<file path="src/rtl/simple_bus_arbiter.sv">
`timescale 1ns/1ps
`default_nettype none
// ============================================================================
// Module      : simple_bus_arbiter
// Description : Round-robin sequencer sharing one command bus between N
//               requesters: issue, wait for done/timeout, then bus-reset.
// Revision    : 1.0 - initial release
// ============================================================================
module simple_bus_arbiter #(
    parameter int N          = 4,
    parameter int TIMEOUT    = 32,
    parameter int CLR_CYCLES = 2
) (
    input  logic           clk,
    input  logic           rst,
    input  logic [N-1:0]   req,
    input  logic [4*N-1:0] req_cmd,
    output logic [N-1:0]   grant,
    output logic [N-1:0]   ack,
    output logic           err_to,
    output logic           busy,
    output logic           bus_en,
    output logic [3:0]     bus_cmd,
    output logic           bus_rst,
    input  logic           bus_done
);

    localparam int C_IDX_W = $clog2(N);
    localparam int C_TMR_W = $clog2(TIMEOUT);
    localparam int C_CLR_W = (CLR_CYCLES > 1) ? $clog2(CLR_CYCLES) : 1;

    localparam logic [C_IDX_W-1:0] C_IDX_LAST = C_IDX_W'(N - 1);
    localparam logic [C_TMR_W-1:0] C_TMR_LAST = C_TMR_W'(TIMEOUT - 1);
    localparam logic [C_CLR_W-1:0] C_CLR_LOAD = C_CLR_W'(CLR_CYCLES - 1);

    typedef enum logic [1:0] {
        S_IDLE  = 2'd0,
        S_ISSUE = 2'd1,
        S_WAIT  = 2'd2,
        S_CLEAR = 2'd3
    } state_t;

    state_t               state_q,   state_d;
    logic [C_IDX_W-1:0]   ptr_q,     ptr_d;
    logic [C_IDX_W-1:0]   owner_q,   owner_d;
    logic [C_TMR_W-1:0]   timer_q,   timer_d;
    logic [C_CLR_W-1:0]   clr_cnt_q, clr_cnt_d;
    logic [N-1:0]         grant_q,   grant_d;
    logic [N-1:0]         ack_q,     ack_d;
    logic                 err_to_q,  err_to_d;
    logic                 bus_en_q,  bus_en_d;
    logic [3:0]           bus_cmd_q, bus_cmd_d;
    logic                 bus_rst_q, bus_rst_d;
    logic                 busy_q,    busy_d;

    logic                 sel_found;
    logic [C_IDX_W-1:0]   sel_idx;
    logic [C_IDX_W-1:0]   cand;
    logic [C_IDX_W-1:0]   next_ptr;

    // Scan downward so the smallest offset from the pointer is written last and wins.
    always_comb begin
        sel_found = 1'b0;
        sel_idx   = '0;
        cand      = '0;
        for (int i = N - 1; i >= 0; i--) begin
            cand = C_IDX_W'((int'(ptr_q) + i) % N);
            if (req[cand]) begin
                sel_found = 1'b1;
                sel_idx   = cand;
            end
        end
    end

    assign next_ptr = (owner_q == C_IDX_LAST) ? '0 : owner_q + 1'b1;

    always_comb begin
        state_d   = state_q;
        ptr_d     = ptr_q;
        owner_d   = owner_q;
        timer_d   = timer_q;
        clr_cnt_d = clr_cnt_q;
        grant_d   = grant_q;
        ack_d     = '0;
        err_to_d  = 1'b0;
        bus_en_d  = 1'b0;
        bus_cmd_d = bus_cmd_q;
        bus_rst_d = bus_rst_q;
        busy_d    = busy_q;

        case (state_q)
            S_IDLE: begin
                if (sel_found) begin
                    state_d          = S_ISSUE;
                    owner_d          = sel_idx;
                    grant_d          = '0;
                    grant_d[sel_idx] = 1'b1;
                    bus_cmd_d        = req_cmd[4*sel_idx +: 4];
                    bus_en_d         = 1'b1;
                    busy_d           = 1'b1;
                end
            end
            S_ISSUE: begin
                state_d = S_WAIT;
                timer_d = '0;
            end
            S_WAIT: begin
                // Done is checked first so a coincident timeout still completes as success.
                if (bus_done || (timer_q == C_TMR_LAST)) begin
                    state_d   = S_CLEAR;
                    clr_cnt_d = C_CLR_LOAD;
                    bus_rst_d = 1'b1;
                    ptr_d     = next_ptr;
                    if (bus_done) begin
                        ack_d = grant_q;
                    end else begin
                        err_to_d = 1'b1;
                    end
                end else begin
                    timer_d = timer_q + 1'b1;
                end
            end
            S_CLEAR: begin
                if (clr_cnt_q == '0) begin
                    state_d   = S_IDLE;
                    grant_d   = '0;
                    bus_rst_d = 1'b0;
                    busy_d    = 1'b0;
                end else begin
                    clr_cnt_d = clr_cnt_q - 1'b1;
                end
            end
            default: begin
                state_d = S_CLEAR;
            end
        endcase
    end

    always_ff @(posedge clk) begin
        if (rst) begin
            state_q   <= S_CLEAR;
            ptr_q     <= '0;
            owner_q   <= '0;
            timer_q   <= '0;
            clr_cnt_q <= C_CLR_LOAD;
            grant_q   <= '0;
            ack_q     <= '0;
            err_to_q  <= 1'b0;
            bus_en_q  <= 1'b0;
            bus_cmd_q <= '0;
            bus_rst_q <= 1'b1;
            busy_q    <= 1'b1;
        end else begin
            state_q   <= state_d;
            ptr_q     <= ptr_d;
            owner_q   <= owner_d;
            timer_q   <= timer_d;
            clr_cnt_q <= clr_cnt_d;
            grant_q   <= grant_d;
            ack_q     <= ack_d;
            err_to_q  <= err_to_d;
            bus_en_q  <= bus_en_d;
            bus_cmd_q <= bus_cmd_d;
            bus_rst_q <= bus_rst_d;
            busy_q    <= busy_d;
        end
    end

    assign grant   = grant_q;
    assign ack     = ack_q;
    assign err_to  = err_to_q;
    assign busy    = busy_q;
    assign bus_en  = bus_en_q;
    assign bus_cmd = bus_cmd_q;
    assign bus_rst = bus_rst_q;

endmodule
`default_nettype wire

</file>
<file path="config.mk">
export PLATFORM = ihp-sg13g2
export DESIGN_NAME = simple_bus_arbiter
export DESIGN_NICKNAME = d
export VERILOG_FILES = /design/src/rtl/simple_bus_arbiter.sv
export SDC_FILE = /design/constraint.sdc
export NUM_CORES = 1
export LEC_CHECK = 0
export BUFFER_PORTS_ARGS = -buffer_cell sg13g2_buf_2
export CAP_MARGIN = 40
export CORE_MARGIN = 20
export CORE_UTILIZATION = 35
export DETAILED_ROUTE_END_ITERATION = 6
export GPL_TIMING_DRIVEN = 0
export PLACE_DENSITY_LB_ADDON = 0.2
export SKIP_CTS_REPAIR_TIMING = 1
export SYNTH_ARGS = -nofsm -noshare
export SYNTH_HDL_FRONTEND = slang
export SYNTH_SLANG_ARGS = --single-unit
</file>
<file path="constraint.sdc">
create_clock -name clk -period 1.2 [get_ports clk]
set_input_delay 0.24 -clock clk [delete_from_list [all_inputs] [get_ports clk]]
set_output_delay 0.24 -clock clk [all_outputs]
set_load 0.02 [all_outputs]
</file>
<file path="ihp-sg13g2_excerpts/config.mk">
# Excerpt of ihp-sg13g2/config.mk
# A value set with ?= is a default, which the design's own settings replace.
export DONT_USE_CELLS += \
sg13g2_lgcp_1 \
sg13g2_sighold \
sg13g2_slgcp_1 \
sg13g2_dfrbp_2
export IO_PLACER_V ?= Metal2
export IO_PLACER_H ?= Metal3
export CORE_MARGIN ?= 17.5
export PLACE_DENSITY ?= 0.65
export MIN_ROUTING_LAYER    ?= Metal2
export MAX_ROUTING_LAYER    ?= Metal5
</file>
<file path="ihp-sg13g2_excerpts/tech.lef">
# Excerpt of ihp-sg13g2/lef/sg13g2_tech.lef
LAYER Metal2
  TYPE ROUTING ;
  DIRECTION VERTICAL ;
  PITCH 0.48 ;
  WIDTH 0.20 ;
END Metal2
LAYER Metal3
  TYPE ROUTING ;
  DIRECTION HORIZONTAL ;
  PITCH 0.42 ;
  WIDTH 0.20 ;
END Metal3
LAYER Metal4
  TYPE ROUTING ;
  DIRECTION VERTICAL ;
  PITCH 0.48 ;
  WIDTH 0.20 ;
END Metal4
LAYER Metal5
  TYPE ROUTING ;
  DIRECTION HORIZONTAL ;
  PITCH 0.42 ;
  WIDTH 0.20 ;
END Metal5
# Excerpt of ihp-sg13g2/lef/sg13g2_stdcell.lef
SITE CoreSite
  CLASS CORE ;
  SIZE 0.48 BY 3.78 ;
END CoreSite
</file>
<file path="ihp-sg13g2_excerpts/setRC.tcl">
# Excerpt of ihp-sg13g2/setRC.tcl
# kohm/um and pF/um, for estimates until the routed wires are extracted.
set_layer_rc -layer Metal2 -resistance 2.53519E-03 -capacitance 1.69121E-04
set_layer_rc -layer Metal3 -resistance 1.54329E-03 -capacitance 1.82832E-04
set_layer_rc -layer Metal4 -resistance 6.31424E-04 -capacitance 1.66454E-04
set_layer_rc -layer Metal5 -resistance 6.84051E-04 -capacitance 8.57431E-05
set_wire_rc -signal -resistance 2.07259E-03 -capacitance 1.73072E-04
set_wire_rc -clock -resistance 2.48603E-03 -capacitance 1.44812E-04
</file>
<file path="ihp-sg13g2_excerpts/cells.lib">
/* Parts of the Liberty data used for synthesis and timing (excerpt, values as in the source).
   Cells: for some kinds of gate, the type with the most total area after synthesis (run 1). Some
   cells of the worst setup path after layout (run 1) are included. Delay tables are given for some
   arcs of that path, cut to the rows and columns near its slews and loads. Everything else is left
   out. */
/* ihp-sg13g2/lib/sg13g2_stdcell_typ_1p20V_25C.lib */
library (sg13g2_stdcell_typ_1p20V_25C) {
  delay_model : table_lookup;
  capacitive_load_unit (1,pf);
  leakage_power_unit : "1pW";
  time_unit : "1ns";
  voltage_unit : "1V";
  nom_temperature : 25;
  nom_voltage : 1.2;
  operating_conditions (sg13g2_stdcell_typ_1p20V_25C) {
    process : 1;
    temperature : 25;
    voltage : 1.2;
  }
  lu_table_template (TIMING_DELAY_7x7ds1) {
    variable_1 : input_net_transition;
    variable_2 : total_output_net_capacitance;
  }
  cell (sg13g2_a21oi_1) {
    area : 9.072;
    cell_leakage_power : 114.477;
    pin (Y) {
      direction : "output";
      function : "!((A1*A2)+B1)";
      max_capacitance : 0.3;
    }
    pin (A1) {
      direction : "input";
      capacitance : 0.00301392;
    }
    pin (A2) {
      direction : "input";
      capacitance : 0.00304949;
    }
    pin (B1) {
      direction : "input";
      capacitance : 0.00287829;
    }
  }
  cell (sg13g2_and3_1) {
    area : 12.7008;
    pin (X) {
      direction : "output";
      function : "(A*B*C)";
      max_capacitance : 0.3;
      timing () {
        related_pin : "C";
        timing_sense : positive_unate;
        timing_type : combinational;
        cell_fall (TIMING_DELAY_7x7ds1) {
          index_1 ("0.0186, 0.0966");
          index_2 ("0.001, 0.0234");
          values ( \
            "0.0691248, 0.127808", \
            "0.107598, 0.167" \
          );
        }
      }
    }
    pin (A) {
      direction : "input";
      capacitance : 0.00253572;
    }
    pin (B) {
      direction : "input";
      capacitance : 0.00251441;
    }
    pin (C) {
      direction : "input";
      capacitance : 0.00252248;
    }
  }
  cell (sg13g2_buf_16) {
    area : 45.36;
    pin (X) {
      direction : "output";
      function : "A";
      max_capacitance : 4.8;
      timing () {
        related_pin : "A";
        timing_sense : positive_unate;
        timing_type : combinational;
        cell_fall (TIMING_DELAY_7x7ds1) {
          index_1 ("0.0186, 0.0966");
          index_2 ("0.001, 0.3744");
          values ( \
            "0.0631229, 0.12956", \
            "0.100157, 0.167888" \
          );
        }
      }
    }
    pin (A) {
      direction : "input";
      capacitance : 0.0170499;
    }
  }
  cell (sg13g2_dfrbpq_1) {
    area : 48.9888;
    cell_leakage_power : 510.516;
    pin (Q) {
      direction : "output";
      function : "IQ";
      max_capacitance : 0.3;
    }
    pin (CLK) {
      direction : "input";
      capacitance : 0.00276968;
    }
    pin (D) {
      direction : "input";
      capacitance : 0.00141962;
    }
    pin (RESET_B) {
      direction : "input";
      capacitance : 0.00508666;
    }
    ff (IQ,IQN) {
      clear : "RESET_B'";
      clocked_on : "CLK";
      next_state : "D";
    }
  }
  cell (sg13g2_dfrbpq_2) {
    area : 50.8032;
    pin (Q) {
      direction : "output";
      function : "IQ";
      max_capacitance : 0.6;
      timing () {
        related_pin : "CLK";
        timing_sense : non_unate;
        timing_type : rising_edge;
        cell_rise (TIMING_DELAY_7x7ds1) {
          index_1 ("0.0186, 0.0966");
          index_2 ("0.001, 0.0468, 0.078");
          values ( \
            "0.167479, 0.239245, 0.282804", \
            "0.205028, 0.276785, 0.320311" \
          );
        }
      }
    }
    pin (CLK) {
      direction : "input";
      capacitance : 0.00277906;
    }
    pin (D) {
      direction : "input";
      capacitance : 0.00142328;
    }
    pin (RESET_B) {
      direction : "input";
      capacitance : 0.00513072;
    }
    ff (IQ,IQN) {
      clear : "RESET_B'";
      clocked_on : "CLK";
      next_state : "D";
    }
  }
  cell (sg13g2_nand3_1) {
    area : 9.072;
    cell_leakage_power : 87.1848;
    pin (Y) {
      direction : "output";
      function : "!(A*B*C)";
      max_capacitance : 0.3;
      timing () {
        related_pin : "A";
        timing_sense : negative_unate;
        timing_type : combinational;
        cell_fall (TIMING_DELAY_7x7ds1) {
          index_1 ("0.0186, 0.0966, 0.174");
          index_2 ("0.001, 0.0234");
          values ( \
            "0.0439296, 0.180243", \
            "0.0694206, 0.217081", \
            "0.0856332, 0.252329" \
          );
        }
      }
    }
    pin (A) {
      direction : "input";
      capacitance : 0.00287977;
    }
    pin (B) {
      direction : "input";
      capacitance : 0.00300949;
    }
    pin (C) {
      direction : "input";
      capacitance : 0.00297917;
    }
  }
  cell (sg13g2_nor2b_1) {
    area : 9.072;
    pin (Y) {
      direction : "output";
      function : "!(A+!B_N)";
      max_capacitance : 0.3;
      timing () {
        related_pin : "A";
        timing_sense : negative_unate;
        timing_type : combinational;
        cell_fall (TIMING_DELAY_7x7ds1) {
          index_1 ("0.0186, 0.0966, 0.174");
          index_2 ("0.001, 0.0234");
          values ( \
            "0.0218649, 0.0737125", \
            "0.0430792, 0.119788", \
            "0.0544813, 0.15415" \
          );
        }
      }
    }
    pin (A) {
      direction : "input";
      capacitance : 0.00292348;
    }
    pin (B_N) {
      direction : "input";
      capacitance : 0.00226593;
    }
  }
  cell (sg13g2_o21ai_1) {
    area : 9.072;
    pin (Y) {
      direction : "output";
      function : "!((A1+A2)*B1)";
      max_capacitance : 0.3;
      timing () {
        related_pin : "A2";
        timing_sense : negative_unate;
        timing_type : combinational;
        cell_rise (TIMING_DELAY_7x7ds1) {
          index_1 ("0.0186, 0.0966");
          index_2 ("0.001, 0.0234, 0.039");
          values ( \
            "0.0584838, 0.216364, 0.323736", \
            "0.0878974, 0.251992, 0.359716" \
          );
        }
      }
    }
    pin (A1) {
      direction : "input";
      capacitance : 0.00337155;
    }
    pin (A2) {
      direction : "input";
      capacitance : 0.0033406;
    }
    pin (B1) {
      direction : "input";
      capacitance : 0.00320963;
    }
  }
  cell (sg13g2_or4_1) {
    area : 14.5152;
    pin (X) {
      direction : "output";
      function : "(A+B+C+D)";
      max_capacitance : 0.3;
      timing () {
        related_pin : "A";
        timing_sense : positive_unate;
        timing_type : combinational;
        cell_fall (TIMING_DELAY_7x7ds1) {
          index_1 ("0.0186, 0.0966");
          index_2 ("0.001, 0.0234, 0.039");
          values ( \
            "0.186325, 0.273292, 0.314355", \
            "0.21251, 0.299456, 0.341238" \
          );
        }
      }
    }
    pin (A) {
      direction : "input";
      capacitance : 0.00258785;
    }
    pin (B) {
      direction : "input";
      capacitance : 0.00249715;
    }
    pin (C) {
      direction : "input";
      capacitance : 0.00246439;
    }
    pin (D) {
      direction : "input";
      capacitance : 0.00238229;
    }
  }
}
</file>
Use of the excerpt's cells after synthesis (run 1)
{"cell": "dfrbpq_1", "n": 28, "area_um2": 1371.7}
{"cell": "a21oi_1", "n": 19, "area_um2": 172.4}
{"cell": "nand3_1", "n": 18, "area_um2": 163.3}
{"cell": "o21ai_1", "n": 16, "area_um2": 145.2}
{"cell": "and3_1", "n": 8, "area_um2": 101.6}
{"cell": "buf_16", "n": 2, "area_um2": 90.7}
{"cell": "nor2b_1", "n": 7, "area_um2": 63.5}
{"cell": "or4_1", "n": 3, "area_um2": 43.5}
{"cell": "types not in the excerpt (27)", "n": 88, "area_um2": 810.9}
{"cell": "all cells", "n": 189, "area_um2": 2962.8}

Slew, load and delay along the final worst setup path (run 1)
With extracted wires. A load is pins plus wire; the timer also models wire resistance, so a delay can differ from the table's value at that load.
{"block": "layout_launch", "path_type": "flip-flop to flip-flop", "launch_clk_at_ns": 0.1934}
{"cell": "dfrbpq_2", "pins": "CLK->Q", "edge_in_out": "rise->rise", "wire_delay_in_ns": 0.0000, "in_slew_ns": 0.0461, "load_pF": 0.0207, "arc_delay_ns": 0.2114}
{"cell": "nor2b_1", "pins": "A->Y", "edge_in_out": "rise->fall", "wire_delay_in_ns": 0.0003, "in_slew_ns": 0.0542, "load_pF": 0.0036, "arc_delay_ns": 0.0389}
{"cell": "or4_1", "pins": "A->X", "edge_in_out": "fall->fall", "wire_delay_in_ns": 0.0000, "in_slew_ns": 0.0257, "load_pF": 0.0054, "arc_delay_ns": 0.2058}
{"cell": "buf_4", "pins": "A->X", "edge_in_out": "fall->fall", "wire_delay_in_ns": 0.0000, "in_slew_ns": 0.0483, "load_pF": 0.0141, "arc_delay_ns": 0.0858}
{"cell": "buf_8", "pins": "A->X", "edge_in_out": "fall->fall", "wire_delay_in_ns": 0.0001, "in_slew_ns": 0.0263, "load_pF": 0.0458, "arc_delay_ns": 0.0824}
{"cell": "buf_16", "pins": "A->X", "edge_in_out": "fall->fall", "wire_delay_in_ns": 0.0004, "in_slew_ns": 0.0316, "load_pF": 0.0159, "arc_delay_ns": 0.0720}
{"cell": "buf_4", "pins": "A->X", "edge_in_out": "fall->fall", "wire_delay_in_ns": 0.0002, "in_slew_ns": 0.0194, "load_pF": 0.0344, "arc_delay_ns": 0.0857}
{"cell": "and3_1", "pins": "C->X", "edge_in_out": "fall->fall", "wire_delay_in_ns": 0.0006, "in_slew_ns": 0.0396, "load_pF": 0.0046, "arc_delay_ns": 0.0889}
{"cell": "o21ai_1", "pins": "A2->Y", "edge_in_out": "fall->rise", "wire_delay_in_ns": 0.0000, "in_slew_ns": 0.0266, "load_pF": 0.0039, "arc_delay_ns": 0.0818}
{"cell": "nand3_1", "pins": "A->Y", "edge_in_out": "rise->fall", "wire_delay_in_ns": 0.0000, "in_slew_ns": 0.0753, "load_pF": 0.0019, "arc_delay_ns": 0.0681}
{"block": "layout_capture", "t_arrival_ns": 1.2159, "required_time_ns": 1.2795, "slack_ns": 0.0636}

==> results of run 1 <==
==> cells by family after synthesis <==
logic type      share of synthesized area
simple gates                       0.2946
compound gates                     0.1322
flops                              0.4630
buf+inv                           0.09063
mux                               0.01225
xor+xnor                         0.004899
other cells                      0.002450
==> placed cells by master (no fill, tap or decap) <==
cell and n:
buf_2 41, tiehi 28, dfrbpq_1 25, a21oi_1 19, nand3_1 18, inv_1 17, o21ai_1 16, nand2_1 15
buf_1 11, nor2_1 11, buf_4 8, and3_1 8, nor2b_1 6, and2_1 5, nand2b_1 4, nor4_2 3
or4_1 3, a22oi_1 3, dfrbpq_2 3, nor2b_2 2, buf_16 2, nand3b_1 2, a221oi_1 2, nor3_1 2
nor3_2 2, and4_1 2, mux2_1 2, nand4_1 2, buf_8 2, nor2_2 1, inv_4 1, or2_1 1
or3_1 1, nor4_1 1, a21o_1 1, xnor2_1 1
==> metal layers <==
metal	global-route usage	wire length, um	share of wire
Metal2	0.1058	2900	0.52
Metal3	0.07930	2618	0.47
Metal4	0	75	0.013
Metal5	0	0	0
==> final cells by class <==
type	count	area (um2)	share of cell area
buffer	8	145.2	0.03895
timing repair buffer	51	488.1	0.1310
inverter	18	103.4	0.02775
tie	28	203.2	0.05453
sequential	28	1377	0.3695
multi-input combinational	133	1337	0.3588
clock buffer	5	72.58	0.01947
==> how the worst max path moves through the flow <==
stage	from	to	slack, ps
floorplan	req[2]	bus_cmd[1]$_SDFFE_PP0P_	200
global placement	req[1]	grant[2]$_SDFFE_PP0P_	-30
detailed placement	req[0]	bus_cmd[0]$_SDFFE_PP0P_	-350
CTS	ptr_q[1]$_SDFFE_PP0P_	bus_cmd[1]$_SDFFE_PP0P_	-220
global route	timer_q[1]$_SDFFE_PP0P_	ptr_q[1]$_SDFFE_PP0P_	9
finish	ptr_q[0]$_SDFFE_PP0P_	bus_cmd[1]$_SDFFE_PP0P_	60
==> stage by stage <==
stage / utilization / worst slack (ps) / setup TNS [ps] / area (um2)
finish: 0.4676 / 63.58 / 0 / 3727
global route: 0.4676 / 8.931 / 0 / 3727
CTS: 0.4569 / -220.2 / -907.8 / 3642
detailed placement: 0.4478 / -350.5 / -1966 / 3569
global placement: 0.4396 / -31.50 / -31.50 / 3504
floorplan: - / 195.1 / 0 / 3159
==> power groups by stage <==
stage,clock (W),combinational [W],sequential [W]
2_1_floorplan,0,0.000166,0.00135
3_3_place_gp,0,0.000253,0.00134
3_5_place_dp,0,0.000262,0.00134
4_1_cts,0.000353,0.000264,0.00132
5_1_grt,0.000381,0.000303,0.00133
6_report,0.000343,0.000275,0.00133
==> flip-flops by register name, indices dropped and copies added (netlist names) <==
name	cells
timer_q	5
ack	4
bus_cmd	4
grant	4
owner_q	2
ptr_q	2
state_q	2
bus_en	1
bus_rst	1
busy	1
clr_cnt_q	1
err_to	1
==> worst max-delay path: cells and delay by family, from the launching register on <==
| family | cells | cell delay, ps |
|---|---|---|
| AO/OA/AOI/OAI | 1 | 80 |
| buffers and inverters | 4 | 330 |
| flip-flops | 1 | 210 |
| AND/OR/NAND/NOR | 4 | 410 |
==> results.cfg, run 1 <==
[synthesis]
synth_flop_cell = dfrbpq_1
synth.area.top_cells = dfrbpq_1, a21oi_1, nand3_1, o21ai_1, nand2_1
synth_top_area_frac = 0.4630
synth_top_area_cell = dfrbpq_1
yosysSeqAreaShare = 0.4630
syn-instance-count = 189
yosysWarnings = 1
yosysMostFrequentCell = dfrbpq_1
yosys-top-cells-count = dfrbpq_1, a21oi_1, nand3_1
avgSynthCellArea_um2 = 15.68
ys_types = 35
ys_ff_latch = 28
netlist_area_um2 = 2963

[critical_path]
path_class = reg2reg
crit_required_ps = 1280
critPathSlowestCell = dfrbpq_2
crit_top_cell = buf_4
r2r-start = ptr_q[0]$_SDFFE_PP0P_
cp_data_arrival_time_ps = 1220
crit_fanout = 8
critical_path.max_stage_delay_ps = 210
ff2ff_path_depth = 9
crit_path_end_kind = register
rrSetupSlack_ps = 60
reg2reg_to = bus_cmd[1]$_SDFFE_PP0P_
cp-start-kind = register
crit_chain = nor2b_1, or4_1, buf_4, buf_8, buf_16, buf_4, and3_1, o21ai_1, nand3_1

[sta]
finalMaxSlewViolations = 0
finalCritPeriodShare = 0.9470
rsz0062_at_grt = no
hold_slack_ps = 213.2
skew_ps = 2.744
drv_fanout = 0
finalHoldViolCount = 0
finalCriticalPeriod_ps = 1136
worst_slew_pin_slew_ps = 228.4
fmax_ghz = 0.8800
slew_headroom = 0.9089
finalSetupViolations = 0

[outcome]
outcome = complete, no violations

[hold_path]
hp-start = rst
worstHoldEndpoint = timer_q[1]$_SDFFE_PP0P_
holdPathStages = 2
hp-class = in2reg

[final_layout]
instances_no_fill = 271
fillCellCount = 504
layout-drive-gt1-share = 0.2399
diodes = 0
synthToLayoutAreaGrowth_pct = 25.78
finalNetCount = 296

[power_and_ir_drop]
swShare = 0.1880
clkPwrFrac = 0.176
power_w = 0.001944
pwr-share-comb = 0.141
vdd_ir_drop_max_mv = 3.693
p_switching_w = 0.0003655
internal_power_w = 0.001578
leakage_nw = 278.4
pwr-share-seq = 0.682
cellPowerDensity_nw_per_um2 = 521.5

[routing]
antenna_left = 0
avgRoutedWirePerCell_um = 20.64
firstDrtPassIters = 4
wl_mm = 5.593
drcViolationCount = 0
via_per_inst = 5.347
num_vias = 1449
drtIter0Drc = 61

[clock_network]
cts_buffer_depth = 2
cts_tree = done
numCtsBuffers = 5
cts.reportedPaths.clkPinSlew_ps = 50
cts_sinks = 28
clock-root-buffer = buf_4
clkLatencyLatePin_ps = 200
ctsHtreeMaxLevel = 2

[floorplan]
core-area_um2 = 7971
die_area_um2 = 17430
ios = 39
die_w_um = 132.0
die_y_um = 132.0
initial_core_util = 0.3717
taps = 0
rows = 23

[global_route]
grt_max_degree = 9
antenna_found_initial = 0
grt_pass1_vias = 1518
grt_use_total = 0.04553
grt_first_pass_wirelength_mm = 8.920
overflow = 0

[place]
dp.cells = 263
dp_hpwl_mm = 4.490
gp_congestion = 0.5236
portBuffers = 38

[flow_run]
drv_cap = 0
Note: power is estimated with default switching activity, not from simulation.
==> run 2: changes to the inputs <==
Settings changed: CORE_UTILIZATION 35 to 55.
==> results.cfg, run 2 (synthesis gave the netlist of run 1 again) <==
[global_route]
overflow = 0
grt_use_total = 0.06270
grt_max_degree = 9
grt_pass1_vias = 1500
antenna_found_initial = 0
grt_first_pass_wirelength_mm = 8.956

[outcome]
outcome = complete, no violations

[clock_network]
ctsHtreeMaxLevel = 2
cts_tree = done
clock-root-buffer = buf_4
cts_sinks = 28
clkLatencyLatePin_ps = 190
numCtsBuffers = 5
cts_buffer_depth = 2
cts.reportedPaths.clkPinSlew_ps = 50

[sta]
rsz0062_at_grt = yes
finalCritPeriodShare = 0.9646
drv_fanout = 0
finalSetupViolations = 0
finalMaxSlewViolations = 0
worst_slew_pin_slew_ps = 236.8
fmax_ghz = 0.8639
finalCriticalPeriod_ps = 1158
finalHoldViolCount = 0
slew_headroom = 0.9055
skew_ps = 7.628

[floorplan]
core-area_um2 = 4964
ios = 39
rows = 18
initial_core_util = 0.5969
die_y_um = 113.4
die_area_um2 = 12860
taps = 0
die_w_um = 113.4

[final_layout]
layout-drive-gt1-share = 0.2472
finalNetCount = 296
largest-register = timer_q
synthToLayoutAreaGrowth_pct = 27.25
instances_no_fill = 271
largest_reg_flops = 5
layout_commonest_cell = buf_2
layout_common_cells = buf_2, tiehi, dfrbpq_1
diodes = 0

[routing]
antenna_left = 0
via_per_inst = 5.483
drcViolationCount = 0
wl_mm = 5.677
metal2_length_mm = 3.051
drtIter0Drc = 116
num_vias = 1486
wl_metal4_um = 197
firstDrtPassIters = 4
wl_metal3_mm = 2.427
avgRoutedWirePerCell_um = 20.95

[power_and_ir_drop]
pwr-share-comb = 0.146
cellPowerDensity_nw_per_um2 = 517.8
leakage_nw = 96.95
clkPwrFrac = 0.174
swShare = 0.1876
pwr-share-seq = 0.679
internal_power_w = 0.001586
power_w = 0.001952
vdd_ir_drop_max_mv = 3.170
p_switching_w = 0.0003663

[critical_path]
crit_fanout = 8
r2r-start = ptr_q[1]$_SDFFE_PP0P_
reg2reg_to = bus_cmd[1]$_SDFFE_PP0P_
crit_path_end_kind = register
ff2ff_path_depth = 9
cp-start-kind = register
path_class = reg2reg
rrSetupSlack_ps = 40
cp_data_arrival_time_ps = 1230
crit_required_ps = 1270

[place]
portBuffers = 38
dp.cells = 263
gp_congestion = 0.5355
dp_hpwl_mm = 4.457

[hold_path]
hp-class = in2reg
worstHoldEndpoint = timer_q[1]$_SDFFE_PP0P_
hp-start = rst
holdPathStages = 2

[flow_run]
drv_cap = 0
[run 2: cell count changes in the layout (fill, tap and decap cells not counted)]
cell,before,now
buf_8,2,5
a21oi_1,19,17
a21oi_2,0,2
buf_4,8,6
buf_2,41,40
[run 2: how the worst max path moves through the flow]
stage          cells past startpoint                  start                       to
3_3_place_gp                       6                 req[1]    grant[2]$_SDFFE_PP0P_
2_1_floorplan                      7                 req[2]  bus_cmd[1]$_SDFFE_PP0P_
3_5_place_dp                      10                 req[3]  bus_cmd[1]$_SDFFE_PP0P_
6_report                           9  ptr_q[1]$_SDFFE_PP0P_  bus_cmd[1]$_SDFFE_PP0P_
4_1_cts                            9  ptr_q[1]$_SDFFE_PP0P_  bus_cmd[1]$_SDFFE_PP0P_
5_1_grt                            9  ptr_q[1]$_SDFFE_PP0P_  bus_cmd[1]$_SDFFE_PP0P_
[run 2: metal layers]
| metal | global-route usage | share of wire |
|---|---|---|
| Metal2 | 0.1593 | 0.54 |
| Metal3 | 0.09817 | 0.43 |
| Metal4 | 0.001140 | 0.035 |
| Metal5 | 0 | 0 |
[run 2: critical path: stages (launching register included)]
cell,delay [ps]
dfrbpq_2,230
inv_4,40
or4_1,200
buf_4,90
buf_8,80
buf_16,70
buf_8,80
and3_1,80
o21ai_1,80
nand3_1,80
[run 2: layout make-up]
cell class | instances | area, um2
Buffer | 9 | 168.7
Clock buffer | 5 | 72.58
Fill cell | 229 | 1194
Inverter | 18 | 103.4
Multi-Input combinational cell | 133 | 1348
Sequential cell | 28 | 1377
Tie cell | 28 | 203.2
Timing Repair Buffer | 50 | 497.1
[run 2: stage by stage]
step	setup TNS, ps	instance area (um2)	worst slack, ps	hold WS, ps	util
floorplan	0	3159	195.1	287.6	-
global placement	0	3504	1.856	270.3	0.7058
detailed placement	-1749	3569	-323.5	279.9	0.7189
CTS	-743.0	3642	-217.4	195.0	0.7336
global route	-49.48	3770	-43.88	208.9	0.7595
finish	0	3770	42.48	211.7	0.7595
[run 2: power groups by stage]
stage / combinational [W] / sequential (W) / clock, W
after floorplan: 0.000166 / 0.00135 / 0
after global placement: 0.000248 / 0.00134 / 0
after detailed placement: 0.000260 / 0.00134 / 0
after CTS: 0.000262 / 0.00132 / 0.000351
after global routing: 0.000318 / 0.00133 / 0.000392
final: 0.000286 / 0.00133 / 0.000341
==> run 3: changes to the inputs <==
Settings changed: GPL_TIMING_DRIVEN 0 to unset.
==> results.cfg, run 3 (synthesis gave the netlist of run 1 again) <==
[floorplan]
ios = 39
taps = 0
die_y_um = 113.4
core-area_um2 = 4964
initial_core_util = 0.5969
die_area_um2 = 12860
die_w_um = 113.4
rows = 18

[final_layout]
largest-register = timer_q
layout_commonest_cell = buf_2
finalNetCount = 292
synthToLayoutAreaGrowth_pct = 20.45
largest_reg_flops = 5
layout_common_cells = buf_2, tiehi, dfrbpq_1
layout-drive-gt1-share = 0.2022
final_util = 0.7189
diodes = 0

[critical_path]
cp_data_arrival_time_ps = 1190
ff2ff_path_depth = 6
path_buf_inv = 2
crit_path_end_kind = register
reg2reg_to = bus_cmd[2]$_SDFFE_PP0P_
crit_family = simple AND/OR/NAND/NOR gates
crit_chain = or4_1, buf_2, buf_1, and3_1, o21ai_1, nand3_1
cp-start-kind = register
r2r-start = ptr_q[1]$_SDFFE_PP0P_
rrSetupSlack_ps = 90
critical_path.max_stage_delay_ps = 250
crit_fanout = 8
crit_required_ps = 1280
path_class = reg2reg
cp-startpoint = ptr_q[1]$_SDFFE_PP0P_
critPathSlowestCell = or4_1

[sta]
skew_ps = 3.767
tns_ps = 0
rsz0062_at_grt = no
finalCriticalPeriod_ps = 1114
worst_slew_pin_slew_ps = 359.3
finalCritPeriodShare = 0.9287
slew_headroom = 0.8567
fmax_ghz = 0.8974
drv_fanout = 0
hold_slack_ps = 200.0
finalMaxSlewViolations = 0
finalHoldViolCount = 0
fin_ws_ps = 85.61
finalSetupViolations = 0

[power_and_ir_drop]
cellPowerDensity_nw_per_um2 = 533.9
vdd_ir_drop_max_mv = 3.109
leakage_nw = 103.6
power_w = 0.001906

[clock_network]
cts_tree = done
clkLatencyLatePin_ps = 200
clock-root-buffer = buf_4
numCtsBuffers = 5
cts_sinks = 28
ctsHtreeMaxLevel = 2
cts_buffer_depth = 2
cts.reportedPaths.clkPinSlew_ps = 50

[place]
portBuffers = 38
post-place-ws_ps = -50.61
gp_congestion = 0.5493
dp_hpwl_mm = 4.220

[outcome]
outcome = complete, no violations

[routing]
avgRoutedWirePerCell_um = 19.21
drcViolationCount = 0
num_vias = 1418
drtIter0Drc = 49
firstDrtPassIters = 4
antenna_left = 0
wl_mm = 5.129
via_per_inst = 5.311

[hold_path]
holdPathStages = 2
hp-class = in2reg
worstHoldEndpoint = timer_q[2]$_SDFFE_PP0P_
hp-start = rst

[global_route]
grt_pass1_vias = 1469
antenna_found_initial = 0
grt_max_degree = 9
overflow = 0
grt_use_total = 0.05959
grt_first_pass_wirelength_mm = 8.452

[flow_run]
drv_cap = 0
## run 3: cell count changes in the layout (fill, tap and decap cells not counted), sizes merged
cell	before	now
buf	64	60
## run 3: worst max-delay path by stage
stage	to	depth (start not counted)
floorplan	bus_cmd[1]$_SDFFE_PP0P_	7
global placement	bus_cmd[1]$_SDFFE_PP0P_	7
detailed placement	bus_cmd[2]$_SDFFE_PP0P_	8
CTS	bus_cmd[2]$_SDFFE_PP0P_	7
global route	bus_cmd[2]$_SDFFE_PP0P_	6
finish	bus_cmd[2]$_SDFFE_PP0P_	6
## run 3: worst register-to-register path, stage delays in order, from the launching register on
cell      delay [ps]
dfrbpq_1         230
or4_1            250
buf_2            100
buf_1            120
and3_1           110
o21ai_1           90
nand3_1           80
## run 3: layer usage
layer / global-route usage / vias to the layer above / wire length [um]
Metal4: 0.0003801 / 0 / 114
Metal5: 0 / - / 0
Metal3: 0.09531 / 22 / 2228
Metal2: 0.1494 / 587 / 2786
Metal1: - / 809 / -
## run 3: stage by stage
| step | instances | cell area [um2] |
|---|---|---|
| 2_1_floorplan | 216 | 3159 |
| 3_3_place_gp | 261 | 3487 |
| 3_5_place_dp | 262 | 3495 |
| 4_1_cts | 267 | 3567 |
| 5_1_grt | 267 | 3569 |
| 6_report | 267 | 3569 |
## run 3: final cells by class
type                            count  area, um2
Clock buffer                        5      72.58
Fill cell                         248       1395
Inverter                           18      99.79
Multi-Input combinational cell    133       1315
Sequential cell                    28       1374
Tie cell                           28      203.2
Timing Repair Buffer               55      504.4
## run 3: report_power, final
| group | internal (W) | switching [W] |
|---|---|---|
| registers | 0.00130 | 0.0000273 |
| clock network | 0.000154 | 0.000180 |
| logic | 0.000101 | 0.000140 |
